==> config.mk <==
export PLATFORM = ihp-sg13g2
export DESIGN_NAME = fifo_flex
export DESIGN_NICKNAME = d
export VERILOG_FILES = /design/src/rtl/fifo_flex_pkg.sv /design/src/rtl/fifo_flex_out_reg.sv /design/src/rtl/mem.sv /design/src/rtl/fifo_flex.sv
export SDC_FILE = /design/constraint.sdc
export NUM_CORES = 1
export LEC_CHECK = 0
export BUFFER_PORTS_ARGS = -buffer_cell sg13g2_buf_2
export CORE_AREA = 18 18 166 169
export CTS_BUF_LIST = sg13g2_buf_4 sg13g2_buf_8 sg13g2_buf_16
export CTS_CLUSTER_DIAMETER = 30
export DETAILED_ROUTE_END_ITERATION = 12
export DIE_AREA = 0 0 184 187
export GPL_TIMING_DRIVEN = 0
export PLACE_DENSITY_LB_ADDON = 0.3
export SKIP_LAST_GASP = 1
export SYNTH_ARGS = -nofsm -noshare
export SYNTH_HDL_FRONTEND = slang
export SYNTH_SLANG_ARGS = --single-unit
==> constraint.sdc <==
create_clock -name clk_i -period 4.15 [get_ports clk_i]
set_input_delay 0.2075 -clock clk_i [delete_from_list [all_inputs] [get_ports clk_i]]
set_output_delay 0.2075 -clock clk_i [all_outputs]
set_load 0.01 [all_outputs]
==> src/rtl/fifo_flex_pkg.sv <==
// fifo_flex_pkg: shared width helper and status bundle for fifo_flex
package fifo_flex_pkg;
  localparam int STATUS_CNT_W = 16;
  typedef struct packed {
    logic [STATUS_CNT_W-1:0] count;
    logic                    almost_full;
    logic                    almost_empty;
  } fifo_flex_status_t;
  function automatic int ptr_w(input int aw);
    return aw + 1;
  endfunction
endpackage

==> src/rtl/fifo_flex_out_reg.sv <==
// fifo_flex_out_reg: one-entry registered output stage between mem and the consumer
// ports: clk_i, arst_ni, flush_i; mem_valid_i/mem_data_i from storage head;
//        ready_i consumer accept; load_o pops storage; data_o/valid_o registered outputs
module fifo_flex_out_reg #(
  parameter int DATA_WIDTH = 8
) (
  input  logic                  clk_i,
  input  logic                  arst_ni,
  input  logic                  flush_i,
  input  logic                  mem_valid_i,
  input  logic [DATA_WIDTH-1:0] mem_data_i,
  input  logic                  ready_i,
  output logic                  load_o,
  output logic [DATA_WIDTH-1:0] data_o,
  output logic                  valid_o
);
  // refill whenever the slot is free now or is being emptied this cycle
  assign load_o = mem_valid_i && (!valid_o || ready_i) && !flush_i;
  always_ff @(posedge clk_i or negedge arst_ni)
    if (!arst_ni) valid_o <= 1'b0;
    else if (flush_i) valid_o <= 1'b0;
    else if (load_o) valid_o <= 1'b1;
    else if (ready_i) valid_o <= 1'b0;
  always_ff @(posedge clk_i)
    if (load_o) data_o <= mem_data_i;
endmodule

==> src/rtl/mem.sv <==
// mem: shared simple dual-port storage, synchronous write, combinational read
// ports: clk_i, we_i/waddr_i/wdata_i write port, raddr_i/rdata_o read port
module mem #(
  parameter int ADDR_WIDTH = 4,
  parameter int DATA_WIDTH = 8
) (
  input  logic                  clk_i,
  input  logic                  we_i,
  input  logic [ADDR_WIDTH-1:0] waddr_i,
  input  logic [DATA_WIDTH-1:0] wdata_i,
  input  logic [ADDR_WIDTH-1:0] raddr_i,
  output logic [DATA_WIDTH-1:0] rdata_o
);
  logic [DATA_WIDTH-1:0] store [2**ADDR_WIDTH];
  always_ff @(posedge clk_i)
    if (we_i) store[waddr_i] <= wdata_i;
  assign rdata_o = store[raddr_i];
endmodule

==> src/rtl/fifo_flex.sv <==
// fifo_flex: synchronous valid/ready FIFO with flush, almost flags and optional output register
// ports: clk_i, arst_ni (async active-low), flush_i; data_in_i/_valid_i/_ready_o producer side;
//        data_out_o/_valid_o/_ready_i consumer side; count_o level; af_thr_i/ae_thr_i thresholds;
//        almost_full_o/almost_empty_o level flags
// macro FIFO_FLEX_OUT_REG_EN adds a one-entry registered output stage (capacity depth+1)
module fifo_flex
  import fifo_flex_pkg::*;
#(
  parameter int ADDR_WIDTH = 4,
  parameter int DATA_WIDTH = 8
) (
  input  logic                  clk_i,
  input  logic                  arst_ni,
  input  logic                  flush_i,
  input  logic [DATA_WIDTH-1:0] data_in_i,
  input  logic                  data_in_valid_i,
  output logic                  data_in_ready_o,
  output logic [DATA_WIDTH-1:0] data_out_o,
  output logic                  data_out_valid_o,
  input  logic                  data_out_ready_i,
  output logic [ADDR_WIDTH:0]   count_o,
  input  logic [ADDR_WIDTH:0]   af_thr_i,
  input  logic [ADDR_WIDTH:0]   ae_thr_i,
  output logic                  almost_full_o,
  output logic                  almost_empty_o
);
  localparam int PW = ptr_w(ADDR_WIDTH);
  logic [PW-1:0] wptr, rptr, level;
  logic [DATA_WIDTH-1:0] rdata;
  logic mem_empty, full, push, mem_pop;
  fifo_flex_status_t status;
  assign mem_empty = wptr == rptr;
  assign full = (wptr[PW-1] != rptr[PW-1]) && (wptr[PW-2:0] == rptr[PW-2:0]);
  assign data_in_ready_o = !full && !flush_i;
  assign push = data_in_valid_i && data_in_ready_o;
  always_ff @(posedge clk_i or negedge arst_ni)
    if (!arst_ni) begin
      wptr <= '0;
      rptr <= '0;
    end else if (flush_i) begin
      wptr <= '0;
      rptr <= '0;
    end else begin
      if (push) wptr <= wptr + PW'(1);
      if (mem_pop) rptr <= rptr + PW'(1);
    end
  mem #(.ADDR_WIDTH(ADDR_WIDTH), .DATA_WIDTH(DATA_WIDTH)) u_mem (
    .clk_i  (clk_i),
    .we_i   (push),
    .waddr_i(wptr[PW-2:0]),
    .wdata_i(data_in_i),
    .raddr_i(rptr[PW-2:0]),
    .rdata_o(rdata)
  );
`ifdef FIFO_FLEX_OUT_REG_EN
  fifo_flex_out_reg #(.DATA_WIDTH(DATA_WIDTH)) u_out_reg (
    .clk_i      (clk_i),
    .arst_ni    (arst_ni),
    .flush_i    (flush_i),
    .mem_valid_i(!mem_empty),
    .mem_data_i (rdata),
    .ready_i    (data_out_ready_i),
    .load_o     (mem_pop),
    .data_o     (data_out_o),
    .valid_o    (data_out_valid_o)
  );
  assign level = wptr - rptr + PW'(data_out_valid_o);
`else
  assign data_out_valid_o = !mem_empty && !flush_i;
  assign data_out_o = rdata;
  assign mem_pop = data_out_valid_o && data_out_ready_i;
  assign level = wptr - rptr;
`endif
  always_comb begin
    status.count = STATUS_CNT_W'(level);
    status.almost_full = status.count >= STATUS_CNT_W'(af_thr_i);
    status.almost_empty = status.count <= STATUS_CNT_W'(ae_thr_i);
  end
  assign count_o = level;
  assign almost_full_o = status.almost_full;
  assign almost_empty_o = status.almost_empty;
endmodule

Word level (Yosys, flattened, before mapping). Memory sizes are Yosys's and may differ from the RTL's. Index checks and enable logic that the tools add are counted.

Memory bits (read-only): 0. Bits in registers: 10. Latch bits: 0. Memories: 1. RAM bits: 128. Output and inout port bits: 17. Logic and storage cells: 27.

Bitwise operators: 0. Order comparisons: 2. Reduce and logical (&&, ||, !) cells: 10. Eq/ne operators: 3. Shift-type cells: 0. Divide/modulo/power cells: 0. Muxes and demuxes: 6. Multiply operators: 0. Add/sub/neg operators: 3.

Memory list: u_mem.store (depth 16, bits a word 8, rd ports 1, clocked after memory_dff 0, write ports 1, RTL line mem.sv:14) `logic [DATA_WIDTH-1:0] store [2**ADDR_WIDTH];`.

Operator list (count): 5-bit two-way mux (4); 5-bit by 1-bit adder with 5-bit output (second input constant) (2); 5-bit == test (1); 5-bit >= comparator (1); 5-bit less-or-equal comparator (1); 1-bit logical AND (5); 5-bit subtractor (1); 4-bit == test (1); 2-bit nonzero test (2); 1-bit zero test (3); 1-bit two-way mux (2); 1-bit inequality test (1).

Longest topological paths before layout. Gate-level depths: netlist of run 1.

Word-level depth: 7. Mapped depth: 10. Mapped depth without buffers: 7.

Cells and area by module. A second synthesis of run 1 with hierarchy kept.

Cells, all modules: 504. Area, all modules: 12565.9 um^2.

Modules (own cells, without submodules): mem (cells each 386, sequential area each 6270.6 um^2, times used 1, area each 10922.1 um^2); fifo_flex (cells each 118, sequential area each 489.9 um^2, times used 1, area each 1643.8 um^2).

Least setup slack after synthesis of run 1. OpenSTA, ideal clock, no wires.

Path type: reg2reg. From: reg wptr[1]. To: mem u_mem.store[14][0]. Arrival time: 1.295 ns. Library setup time: 0.122 ns. Slack: 2.733 ns. Stages on the path, launching flop included: 10. Path through: dfrbpq_1 > buf_16 > xnor2_1 > and4_2 > a21oi_2 > and3_2 > and2_2 > nand3_1 > buf_4 > mux2_1.

Longest elaborated chain between the ends: 7.

Ends and longest elaborated chain: start: declaration (RTL line fifo_flex.sv:28) `logic [PW-1:0] wptr, rptr, level;`; start signal: assignment (RTL line fifo_flex.sv:44) `if (push) wptr <= wptr + PW'(1);`; 4-bit == test (RTL line fifo_flex.sv:33) `assign full = (wptr[PW-1] != rptr[PW-1]) && (wptr[PW-2:0] == rptr[PW-2:0]);`; 1-bit logical AND (RTL line fifo_flex.sv:33); 1-bit zero test (RTL line fifo_flex.sv:34) `assign data_in_ready_o = !full && !flush_i;`; 1-bit logical AND (RTL line fifo_flex.sv:34); 1-bit logical AND (RTL line fifo_flex.sv:35) `assign push = data_in_valid_i && data_in_ready_o;`; 1-bit two-way mux (RTL line mem.sv:16) `if (we_i) store[waddr_i] <= wdata_i;`; 1-bit two-way mux (implied by the code) (RTL line mem.sv:16); end: declaration (RTL line mem.sv:14).

Parallel ways exist; a longest one is shown, timed or not.

Final worst setup path of run 1.
From: reg rptr[0]. To: out data_out_o[1].

Longest elaborated chain between the ends: 1.

Ends and longest elaborated chain: start: declaration (RTL line fifo_flex.sv:28); start signal: assignment (RTL line fifo_flex.sv:45) `if (mem_pop) rptr <= rptr + PW'(1);`; memory read 16 x 8 bit; end: declaration (RTL line fifo_flex.sv:18) `output logic [DATA_WIDTH-1:0] data_out_o,`.

No other way between the ends.

==> out/results.txt, run 1 <==
DR vias -> 4557
IO buf count -> 31
Worst Setup End Kind -> output port
CTS resizes -> 0
Boundary Pins -> 40
global placement routability congestion -> 0.466
number of remaining DRC errors -> 0
first-pass GRT wire length -> 36400 um
clock sinks -> 138
Synth top area share -> 0.543
flops & latches, synth -> 138
Ys Warns -> 1
Die Wd -> 184 um
total CTS buffers -> 49
Setup-failing EPs final -> 0
Netlist cell types -> 35
max-cap violations -> 0
Seq/Total Area, Yosys -> 0.543
Cell Area, Synth -> 12500 um2
pwr dens -> 264 nW/um2
total gr overflow -> 0
final std cells w/o fill -> 748
DIE HEIGHT -> 187 um
hold crit path type -> in -> async
Initial Utilization -> 0.573
core area -> 21700 um2
antenna viol nets, final -> 0
Clock Root Buffer -> buf_8
Routed WL per cell -> 32.2 um
CTS tree -> built
Final Net Count -> 763
CP Max Fanout -> 8
RSZ-0062 raised after global routing -> false
Leak -> 0.512 uW
DR iter-0 viols -> 238
Startpoint Class -> register
placed instance count -> 688
Max Buffers Root-to-Sink -> 3
share of layout cells above drive strength 1 -> 0.156
DR vias/cell -> 6.09
fillers -> 896
max_slew headroom -> 0.822
fin crit period -> 2570 ps
fin. max-slew vios -> 0
Worst EP arrival -> 2360 ps
n_taps -> 0
Pre-antenna DRT Iters -> 4
initial antenna violation count -> 0
pre-CTS setup slack -> 1940 ps
Worst EP required -> 3940 ps
Period Utilization, post-route -> 0.619
status -> finished, violations left
Peak VDD IR -> 2.44 mV
max-fanout violation count -> 1
final HPWL from detailed placement -> 17000 um
failing checks -> fanout limit
die area -> 34400 um2
H-tree Lvls -> 5
Clock Latency Late Sink -> 360 ps
critical path class -> reg -> out
leading post-synthesis cells by cell area -> dfrbpq_1 (54%), mux2_1 (19%), mux4_1 (11%)
Slew @ Worst Pin -> 448 ps
row count -> 39
synthesized area per cell -> 24.8 um2
largest net degree at the start of global routing -> 17
Total Wirelength -> 24100 um
number of global-route vias before repair -> 4776
Final Hold Viols -> 0
Final Power -> 4070 uW
Clk pin slew, worst setup/hold paths -> 20 ps
Worst Skew -> 3.76 ps
Setup WS post-layout -> 1580 ps
Area Growth Syn to Fin -> 23.9%
ANT cells -> 0
GRT Util Overall -> 0.0969
final setup TNS -> 0 ps
Post-CTS Setup Bufs -> 0
post-synth top area cell -> dfrbpq_1
Syn Inst Count -> 503
fmax -> 0.389 GHz
[report_power, final]
group	switching (uW)	total, uW	internal (uW)
combinational	195	479	284
clock	485	1630	1150
sequential	30.7	1950	1920
[cell usage after synthesis]
master	count
and2_2	1
tiehi	1
xnor2_1	15
mux2_1	132
and3_1	1
a21oi_1	10
dfrbpq_1	138
nand2_2	2
nor2_1	21
xor2_1	3
o21ai_1	14
a21oi_2	1
and2_1	5
buf_8	3
nor4_2	1
a21o_1	4
nor3_2	2
buf_16	1
nor2b_1	4
buf_1	24
nand2_1	16
and4_1	1
mux4_1	36
and3_2	1
nand4_1	5
a221oi_1	1
a22oi_1	2
nor2_2	1
buf_4	7
inv_1	16
and4_2	1
nor3_1	4
buf_2	16
nand3_1	8
nand2b_1	5
[layer usage]
metal	wire, um	vias up	GRT usage
Metal1	-	2312	-
Metal2	13300	2140	0.261
Metal3	10100	105	0.140
Metal4	711	0	0.000932
Metal5	0	-	0
[worst max-delay path, stage by stage (launching register included)]
cell and delay (ps):
dfrbpq_1 170, buf_1 100, buf_2 110, buf_1 330
buf_2 220, buf_1 380, mux4_1 340, mux4_1 230
buf_2 100
[through the flow]
stage | util | cell area (um2) | hold WS [ps]
6_report | 0.710 | 15400 | 32.8
5_1_grt | 0.710 | 15400 | 14.2
4_1_cts | 0.710 | 15400 | 24.3
3_5_place_dp | 0.638 | 13900 | 310
3_3_place_gp | 0.629 | 13700 | 308
2_1_floorplan | - | 13400 | 260
[layout by cell type (no fill, tap or decap), drive strengths merged]
cell / instances
nand2: 18
nor4: 1
xor2: 3
and3: 2
a221oi: 1
a21oi: 11
mux4: 36
a21o: 4
nand2b: 5
dlygate4sd3: 1
buf: 158
dfrbpq: 138
nand4: 5
nor2b: 4
nor3: 6
nand3: 8
nor2: 22
inv: 26
xnor2: 15
o21ai: 14
mux2: 132
and2: 6
a22oi: 2
and4: 2
tiehi: 128
[state kept, by name, summed over array words and instances (netlist names)]
| signal | flops |
|---|---|
| u_mem.store | 128 |
| rptr | 5 |
| wptr | 5 |
[path summary, 6_finish.rpt]
| kind | start | end | slack, ps | cells past startpoint |
|---|---|---|---|---|
| worst min register to register | u_mem.store[6][1] | u_mem.store[6][1] | 310 | 1 |
| worst max-delay path | rptr[0] | data_out_o[1] | 1580 | 8 |
| worst max register to register | wptr[1] | u_mem.store[15][1] | 2040 | 11 |
| min in group clk_i | data_in_i[5] | u_mem.store[5][5] | 120 | 2 |
| max in group asynchronous | arst_ni | rptr[4] | 3810 | 2 |
| worst min-delay path | arst_ni | wptr[2] | 30 | 1 |
[kinds of logic after synthesis]
logic type / synth area share
flops: 0.543
compound gates: 0.0256
mux: 0.302
buf+inv: 0.0501
other cells: 0.000583
simple gates: 0.0573
xor+xnor: 0.0210
[final cells by class]
cell class | count | area, um2 | area share
Buffer | 51 | 537 | 0.0348
Clock buffer | 49 | 1500 | 0.0975
Clock inverter | 10 | 54.4 | 0.00353
Inverter | 16 | 87.1 | 0.00565
Multi-Input combinational cell | 297 | 5060 | 0.328
Sequential cell | 138 | 6760 | 0.438
Tie cell | 128 | 929 | 0.0602
Timing Repair Buffer | 59 | 494 | 0.0320
[what timing repair did]
action / in CTS / in global routing
setup endpoints to repair: 0 / 0
hold buffers: 1 / 0
endpoints found under the hold margin: 1 / 0
(Power assumes the default switching activity.)
==> inputs of run 2 (changes only) <==
--- a/config.mk
+++ b/config.mk
@@ -5,12 +5,13 @@
 export SDC_FILE = /design/constraint.sdc
 export NUM_CORES = 1
 export LEC_CHECK = 0
+export ABC_AREA = 1
 export BUFFER_PORTS_ARGS = -buffer_cell sg13g2_buf_2
-export CORE_AREA = 18 18 166 169
+export CORE_AREA = 18 18 177 180
 export CTS_BUF_LIST = sg13g2_buf_4 sg13g2_buf_8 sg13g2_buf_16
 export CTS_CLUSTER_DIAMETER = 30
 export DETAILED_ROUTE_END_ITERATION = 12
-export DIE_AREA = 0 0 184 187
+export DIE_AREA = 0 0 195 198
 export GPL_TIMING_DRIVEN = 0
 export PLACE_DENSITY_LB_ADDON = 0.3
 export SKIP_LAST_GASP = 1
==> constraint.sdc (replaced) <==
create_clock -name clk_i -period 2.3 [get_ports clk_i]
set_input_delay 0.115 -clock clk_i [delete_from_list [all_inputs] [get_ports clk_i]]
set_output_delay 0.115 -clock clk_i [all_outputs]
set_load 0.01 [all_outputs]
==> out/results.txt, run 2 <==
CTS tree -> built
hold crit path type -> in -> reg
total CTS buffers -> 49 (unchanged)
Clock Root Buffer -> buf_8
count leader, synth -> nand2_1
status -> finished, violations left
Most flops, register -> u_mem.store
CP Max Fanout -> 8 (unchanged)
Worst Setup End Kind -> register
Initial Utilization -> 0.545 (-0.0281)
Cell Area, Synth -> 13700 um2 (+10%)
global placement routability congestion -> 0.537 (+15%)
Max Buffers Root-to-Sink -> 3 (unchanged)
Pre-antenna DRT Iters -> 5 (+1)
Final Net Count -> 1241 (+63%)
critical path class -> reg -> reg
share of layout cells above drive strength 1 -> 0.119 (-0.0373)
Total Wirelength -> 35700 um (+48%)
placed inst area -> 15300 um2 (+11%)
fin util -> 0.674 (-0.0362)
first-pass GRT wire length -> 53200 um (+46%)
total gr overflow -> 0 (unchanged)
die area -> 38600 um2 (+12%)
Metal4 WL post-DR -> 3490 um (+390%)
Slew @ Worst Pin -> 320 ps (-127 ps)
fmax -> 0.460 GHz
synthesized area per cell -> 14.5 um2 (-42%)
fin crit period -> 2170 ps
Netlist cell types -> 28 (-20%)
post-route cell area -> 16900 um2 (+9.9%)
Boundary Pins -> 40 (unchanged)
Worst Skew -> 4.96 ps (+1.21 ps)
post-synth top area cell -> dfrbpq_1
R2R Path Start -> rptr[3]
Peak VDD IR -> 6.04 mV (+150%)
clock sinks -> 138 (unchanged)
Routed WL per cell -> 29.1 um (-9.6%)
ANT cells -> 0 (unchanged)
DIE HEIGHT -> 198 um (+5.9%)
max_slew headroom -> 0.872 (+0.0508)
Final Hold Viols -> 0 (unchanged)
Leak -> 0.613 uW (+20%)
DR vias/cell -> 6.15 (+0.88%)
Post-synth top cells -> nand2_1 (321), nand3_1 (179), dfrbpq_1 (138)
initial antenna violation count -> 0 (unchanged)
antenna viol nets, final -> 0 (unchanged)
most common cell after layout, fill and taps aside -> nand2_1
Worst EP arrival -> 2420 ps (+60 ps)
max reg flops -> 128 (unchanged)
GRT Util Overall -> 0.125 (+0.0284)
wl on Metal2 -> 15900 um (+20%)
HP Start -> flush_i
max-cap violations -> 0 (unchanged)
fin. max-slew vios -> 0 (unchanged)
Startpoint Class -> register
Die Wd -> 195 um (+6.0%)
H-tree Lvls -> 5 (unchanged)
Post-CTS Setup Bufs -> 0 (unchanged)
Metal3 routed WL -> 16100 um (+60%)
largest net degree at the start of global routing -> 17 (unchanged)
largest registers -> u_mem.store (128), rptr (5), wptr (5)
number of remaining DRC errors -> 0 (unchanged)
final HPWL from detailed placement -> 27200 um (+60%)
number of global-route vias before repair -> 7392 (+55%)
Ys Warns -> 1 (unchanged)
core area -> 25100 um2 (+16%)
Area Growth Syn to Fin -> 23.6%
Setup-failing EPs final -> 0 (unchanged)
Clk pin slew, worst setup/hold paths -> 30 ps (about the same)
DR iter-0 viols -> 665 (+180%)
Worst EP required -> 2550 ps (-1390 ps)
Clock Latency Late Sink -> 370 ps (about the same)
IO buf count -> 30 (-3.2%)
top_reg_cell synth -> dfrbpq_1
pwr dens -> 420 nW/um2 (+60%)
n_taps -> 0 (unchanged)
max-fanout violation count -> 1 (unchanged)
Syn Inst Count -> 947 (+88%)
leading post-synthesis cells by cell area -> dfrbpq_1 (49%), nand2_1 (17%), nand3_1 (12%)
failing checks -> fanout limit
Synth top area share -> 0.493 (-0.0497)
flops & latches, synth -> 138 (unchanged)
Period Utilization, post-route -> 0.944
Seq/Total Area, Yosys -> 0.493 (-0.0497)
Fin Hold WS -> 49.6 ps (+16.8 ps)
RSZ-0062 raised after global routing -> true
DR vias -> 7535 (+65%)
row count -> 42 (+7.7%)
commonest non-fill, non-tap cells in the layout -> nand2_1 (321), nand3_1 (179), dfrbpq_1 (138), tiehi (128), buf_1 (105)
critical path startpoint -> rptr[3]
## run 2: cell types whose count changed after synthesis, sizes merged, moves of 21 or more
| cell | previous run | this run |
|---|---|---|
| buf | 51 | 72 |
| mux2 | 132 | 2 |
| mux4 | 36 | 0 |
| nand2 | 18 | 345 |
| nand2b | 5 | 53 |
| nand3 | 8 | 179 |
## run 2: cells by family after synthesis
family | count (synthesis) | synth area share
AND/OR/NAND/NOR | 624 | 0.372
flip-flops | 138 | 0.493
buffers and inverters | 100 | 0.0708
AO/OA/AOI/OAI | 77 | 0.0560
XOR/XNOR | 5 | 0.00529
multiplexers | 2 | 0.00265
other | 1 | 0.000529
## run 2: cell type report
class                   instances  area, um2
inverters                      28        185
multi-input cells             708       5970
plain buffers                  72        787
clock inverters                10       54.4
tie cells                     128        929
clock buffers                  49       1500
repair buffers                 93        757
fillers                      1272       8200
flip-flops and latches        138       6760
## run 2: through the flow
stage / power (uW) / setup WS, ps / instances / TNS (ps)
3_3_place_gp: 4120 / 730 / 1104 / 0
5_1_grt: 7320 / -5.75 / 1226 / -5.75
4_1_cts: 7110 / 50.3 / 1226 / 0
6_report: 7120 / 128 / 1226 / 0
3_5_place_dp: 4160 / 155 / 1165 / 0
2_1_floorplan: 3890 / 1090 / 1074 / 0
## run 2: power breakdown
group	total [uW]	internal (uW)	switching, uW
Sequential	3480	3430	45.7
Combinational	684	245	439
Clock	2960	2070	888
## run 2: repair_timing
action,4_1_cts,5_1_grt
hold buffers,2,0
hold endpoints to repair,3,0
endpoints found under the setup margin,0,23
resized for setup,0,6
## run 2: path summary, 6_finish.rpt
check,to,cells past startpoint,slack [ps]
min in group asynchronous,wptr[4],2,290
worst min-delay path,wptr[1],2,50
max in group asynchronous,rptr[0],3,1700
worst max-delay path,u_mem.store[6][0],16,130
worst max register to register,u_mem.store[6][0],16,130
worst min register to register,u_mem.store[12][4],2,280
## run 2: worst max-delay path: stages, from the launching register on
cell      delay (ps)
dfrbpq_1         190
buf_8            100
inv_8             30
buf_1            230
nand2_2          130
nand2_2           80
nor3_2            70
nand2_2           30
nand3_1          110
buf_8            120
nor2_2            70
buf_8             80
buf_1            230
buf_4            170
buf_1            220
nand3_1          130
nand2_1           70
## run 2: per-layer routing
| metal | share of wire | global-route usage | vias up |
|---|---|---|---|
| Metal5 | 0.0045 | 0 | - |
| Metal4 | 0.098 | 0.0125 | 28 |
| Metal3 | 0.45 | 0.202 | 422 |
| Metal2 | 0.45 | 0.299 | 3444 |
| Metal1 | - | - | 3641 |
==> inputs of run 3 (changes only) <==
--- a/config.mk
+++ b/config.mk
@@ -14,6 +14,7 @@
 export DIE_AREA = 0 0 195 198
 export GPL_TIMING_DRIVEN = 0
 export PLACE_DENSITY_LB_ADDON = 0.3
+export SETUP_SLACK_MARGIN = 0.5
 export SKIP_LAST_GASP = 1
 export SYNTH_ARGS = -nofsm -noshare
 export SYNTH_HDL_FRONTEND = slang
==> out/results.txt, run 3 (same netlist as run 2, synthesis figures left out) <==
status -> finished, violations left
failing checks -> fanout limit
Worst EP required -> 2180 ps (-370 ps)
Most flops, register -> u_mem.store
Area Growth Syn to Fin -> 26.9%
H-tree Lvls -> 5 (unchanged)
Final Hold Viols -> 0 (unchanged)
Clk pin slew, worst setup/hold paths -> 20 ps (about the same)
fmax -> 0.574 GHz (+25%)
Boundary Pins -> 40 (unchanged)
Final Net Count -> 1245 (+0.32%)
Clock Root Buffer -> buf_8
Fin Hold WS -> 49.7 ps (+0.0547 ps)
Startpoint Class -> register
Critical-path top delay cell -> dfrbpq_2
IO buf count -> 30 (unchanged)
total gr overflow -> 0 (unchanged)
Max Buffers Root-to-Sink -> 3 (unchanged)
CP Max Fanout -> 8 (unchanged)
max-fanout violation count -> 1 (unchanged)
row count -> 42 (unchanged)
DIE HEIGHT -> 198 um (unchanged)
Leak -> 0.601 uW (-1.9%)
clock sinks -> 138 (unchanged)
antenna viol nets, final -> 0 (unchanged)
fin crit period -> 1740 ps (-431 ps)
DR vias/cell -> 6.18 (+0.60%)
DR iter-0 viols -> 689 (+3.6%)
final setup TNS -> 0 ps (unchanged)
fin. max-slew vios -> 0 (unchanged)
Pre-antenna DRT Iters -> 5 (unchanged)
Total Wirelength -> 35800 um (+0.24%)
most common cell after layout, fill and taps aside -> nand2_1
Period Utilization, post-route -> 0.757 (-0.187)
share of layout cells above drive strength 1 -> 0.161 (+0.0419)
die area -> 38600 um2 (unchanged)
GRT Util Overall -> 0.125 (+0.000226)
largest net degree at the start of global routing -> 17 (unchanged)
Initial Utilization -> 0.545 (unchanged)
largest registers -> u_mem.store (128), rptr (5), wptr (5)
global placement routability congestion -> 0.537 (unchanged)
n_taps -> 0 (unchanged)
Setup-failing EPs final -> 0 (unchanged)
max reg flops -> 128 (unchanged)
Worst EP arrival -> 1630 ps (-790 ps)
max_slew headroom -> 0.880 (+0.00726)
number of global-route vias before repair -> 7386 (-0.081%)
core area -> 25100 um2 (unchanged)
RSZ-0062 raised after global routing -> true
max-cap violations -> 0 (unchanged)
Slew @ Worst Pin -> 302 ps (-18.2 ps)
total CTS buffers -> 49 (unchanged)
DR vias -> 7605 (+0.93%)
Peak VDD IR -> 5.64 mV (-6.6%)
Clock Latency Late Sink -> 370 ps (about the same)
initial antenna violation count -> 0 (unchanged)
pwr dens -> 413 nW/um2 (-1.7%)
CP peak stage delay -> 200 ps (-30 ps)
number of remaining DRC errors -> 0 (unchanged)
first-pass GRT wire length -> 53400 um (+0.33%)
fillers -> 1231 (-3.2%)
Routed WL per cell -> 29.1 um (about the same)
Worst Setup End Kind -> output port
crit path cell chain -> buf_8, buf_8, inv_2, buf_2, buf_4, nor2_1, o21ai_1, nand2_1, a21oi_1, buf_2
final HPWL from detailed placement -> 27200 um (unchanged)
Worst Skew -> 5.02 ps (+0.0595 ps)
Die Wd -> 195 um (unchanged)
commonest non-fill, non-tap cells in the layout -> nand2_1 (318), nand3_1 (179), dfrbpq_1 (137), tiehi (128), buf_1 (70)
CTS tree -> built
hold crit path type -> in -> reg
critical path class -> reg -> out
ANT cells -> 0 (unchanged)
## run 3: worst max-delay path: cells and delay by family (launching register included)
kind / cells / cell delay (ps)
buffers and inverters: 6 / 610
and+or+nand+nor: 2 / 140
AOI/OAI and AO/OA: 2 / 290
DFF: 1 / 200
## run 3: final cells by class
cell class / instances / area [um2] / area share
clock inverters: 10 / 54.4 / 0.00313
inverters: 28 / 187 / 0.0107
tie cells: 128 / 929 / 0.0534
repair buffers: 97 / 1090 / 0.0629
flip-flops and latches: 138 / 6760 / 0.389
clock buffers: 49 / 1500 / 0.0864
multi-input cells: 708 / 6020 / 0.346
plain buffers: 72 / 855 / 0.0491
## run 3: what timing repair did
item	4_1_cts	5_1_grt
hold endpoints to repair	3	0
endpoints found under the setup margin	127	103
setup buffers	1	3
hold buffers	2	0
resized for setup	67	38
pin swaps	6	7
## run 3: path summary, 6_finish.rpt
| kind | startpoint | end | slack [ps] | cells past startpoint |
|---|---|---|---|---|
| worst min register to register | u_mem.store[12][4] | u_mem.store[12][4] | 280 | 2 |
| worst max-delay path | rptr[0] | data_out_o[3] | 560 | 10 |
| worst min-delay path | data_in_i[0] | u_mem.store[15][0] | 50 | 3 |
| min in group asynchronous | arst_ni | wptr[4] | 290 | 2 |
| worst max register to register | rptr[3] | u_mem.store[15][6] | 600 | 15 |
| max in group asynchronous | arst_ni | rptr[1] | 1700 | 3 |
## run 3: per-layer routing
metal,track usage,wire length (um),up-vias
Metal5,0.00107,256,-
Metal4,0.0132,3570,27
Metal3,0.201,15900,426
Metal2,0.300,16100,3500
Metal1,-,-,3652
## run 3: per-stage QoR
step / instances / cell area (um2) / total power [uW] / util / setup WS [ps]
3_3_place_gp: 1104 / 14900 / 4120 / 0.593 / 730
5_1_grt: 1230 / 17400 / 7390 / 0.692 / 462
2_1_floorplan: 1074 / 14600 / 3890 / - / 1090
3_5_place_dp: 1165 / 15300 / 4160 / 0.610 / 155
6_report: 1230 / 17400 / 7190 / 0.692 / 558
4_1_cts: 1227 / 17200 / 7150 / 0.683 / 489
## run 3: power by group
part,switching [uW],total (uW),internal [uW]
sequential,46.6,3480,3430
clock,885,2960,2070
combinational,452,753,301
total,1380,7190,5810
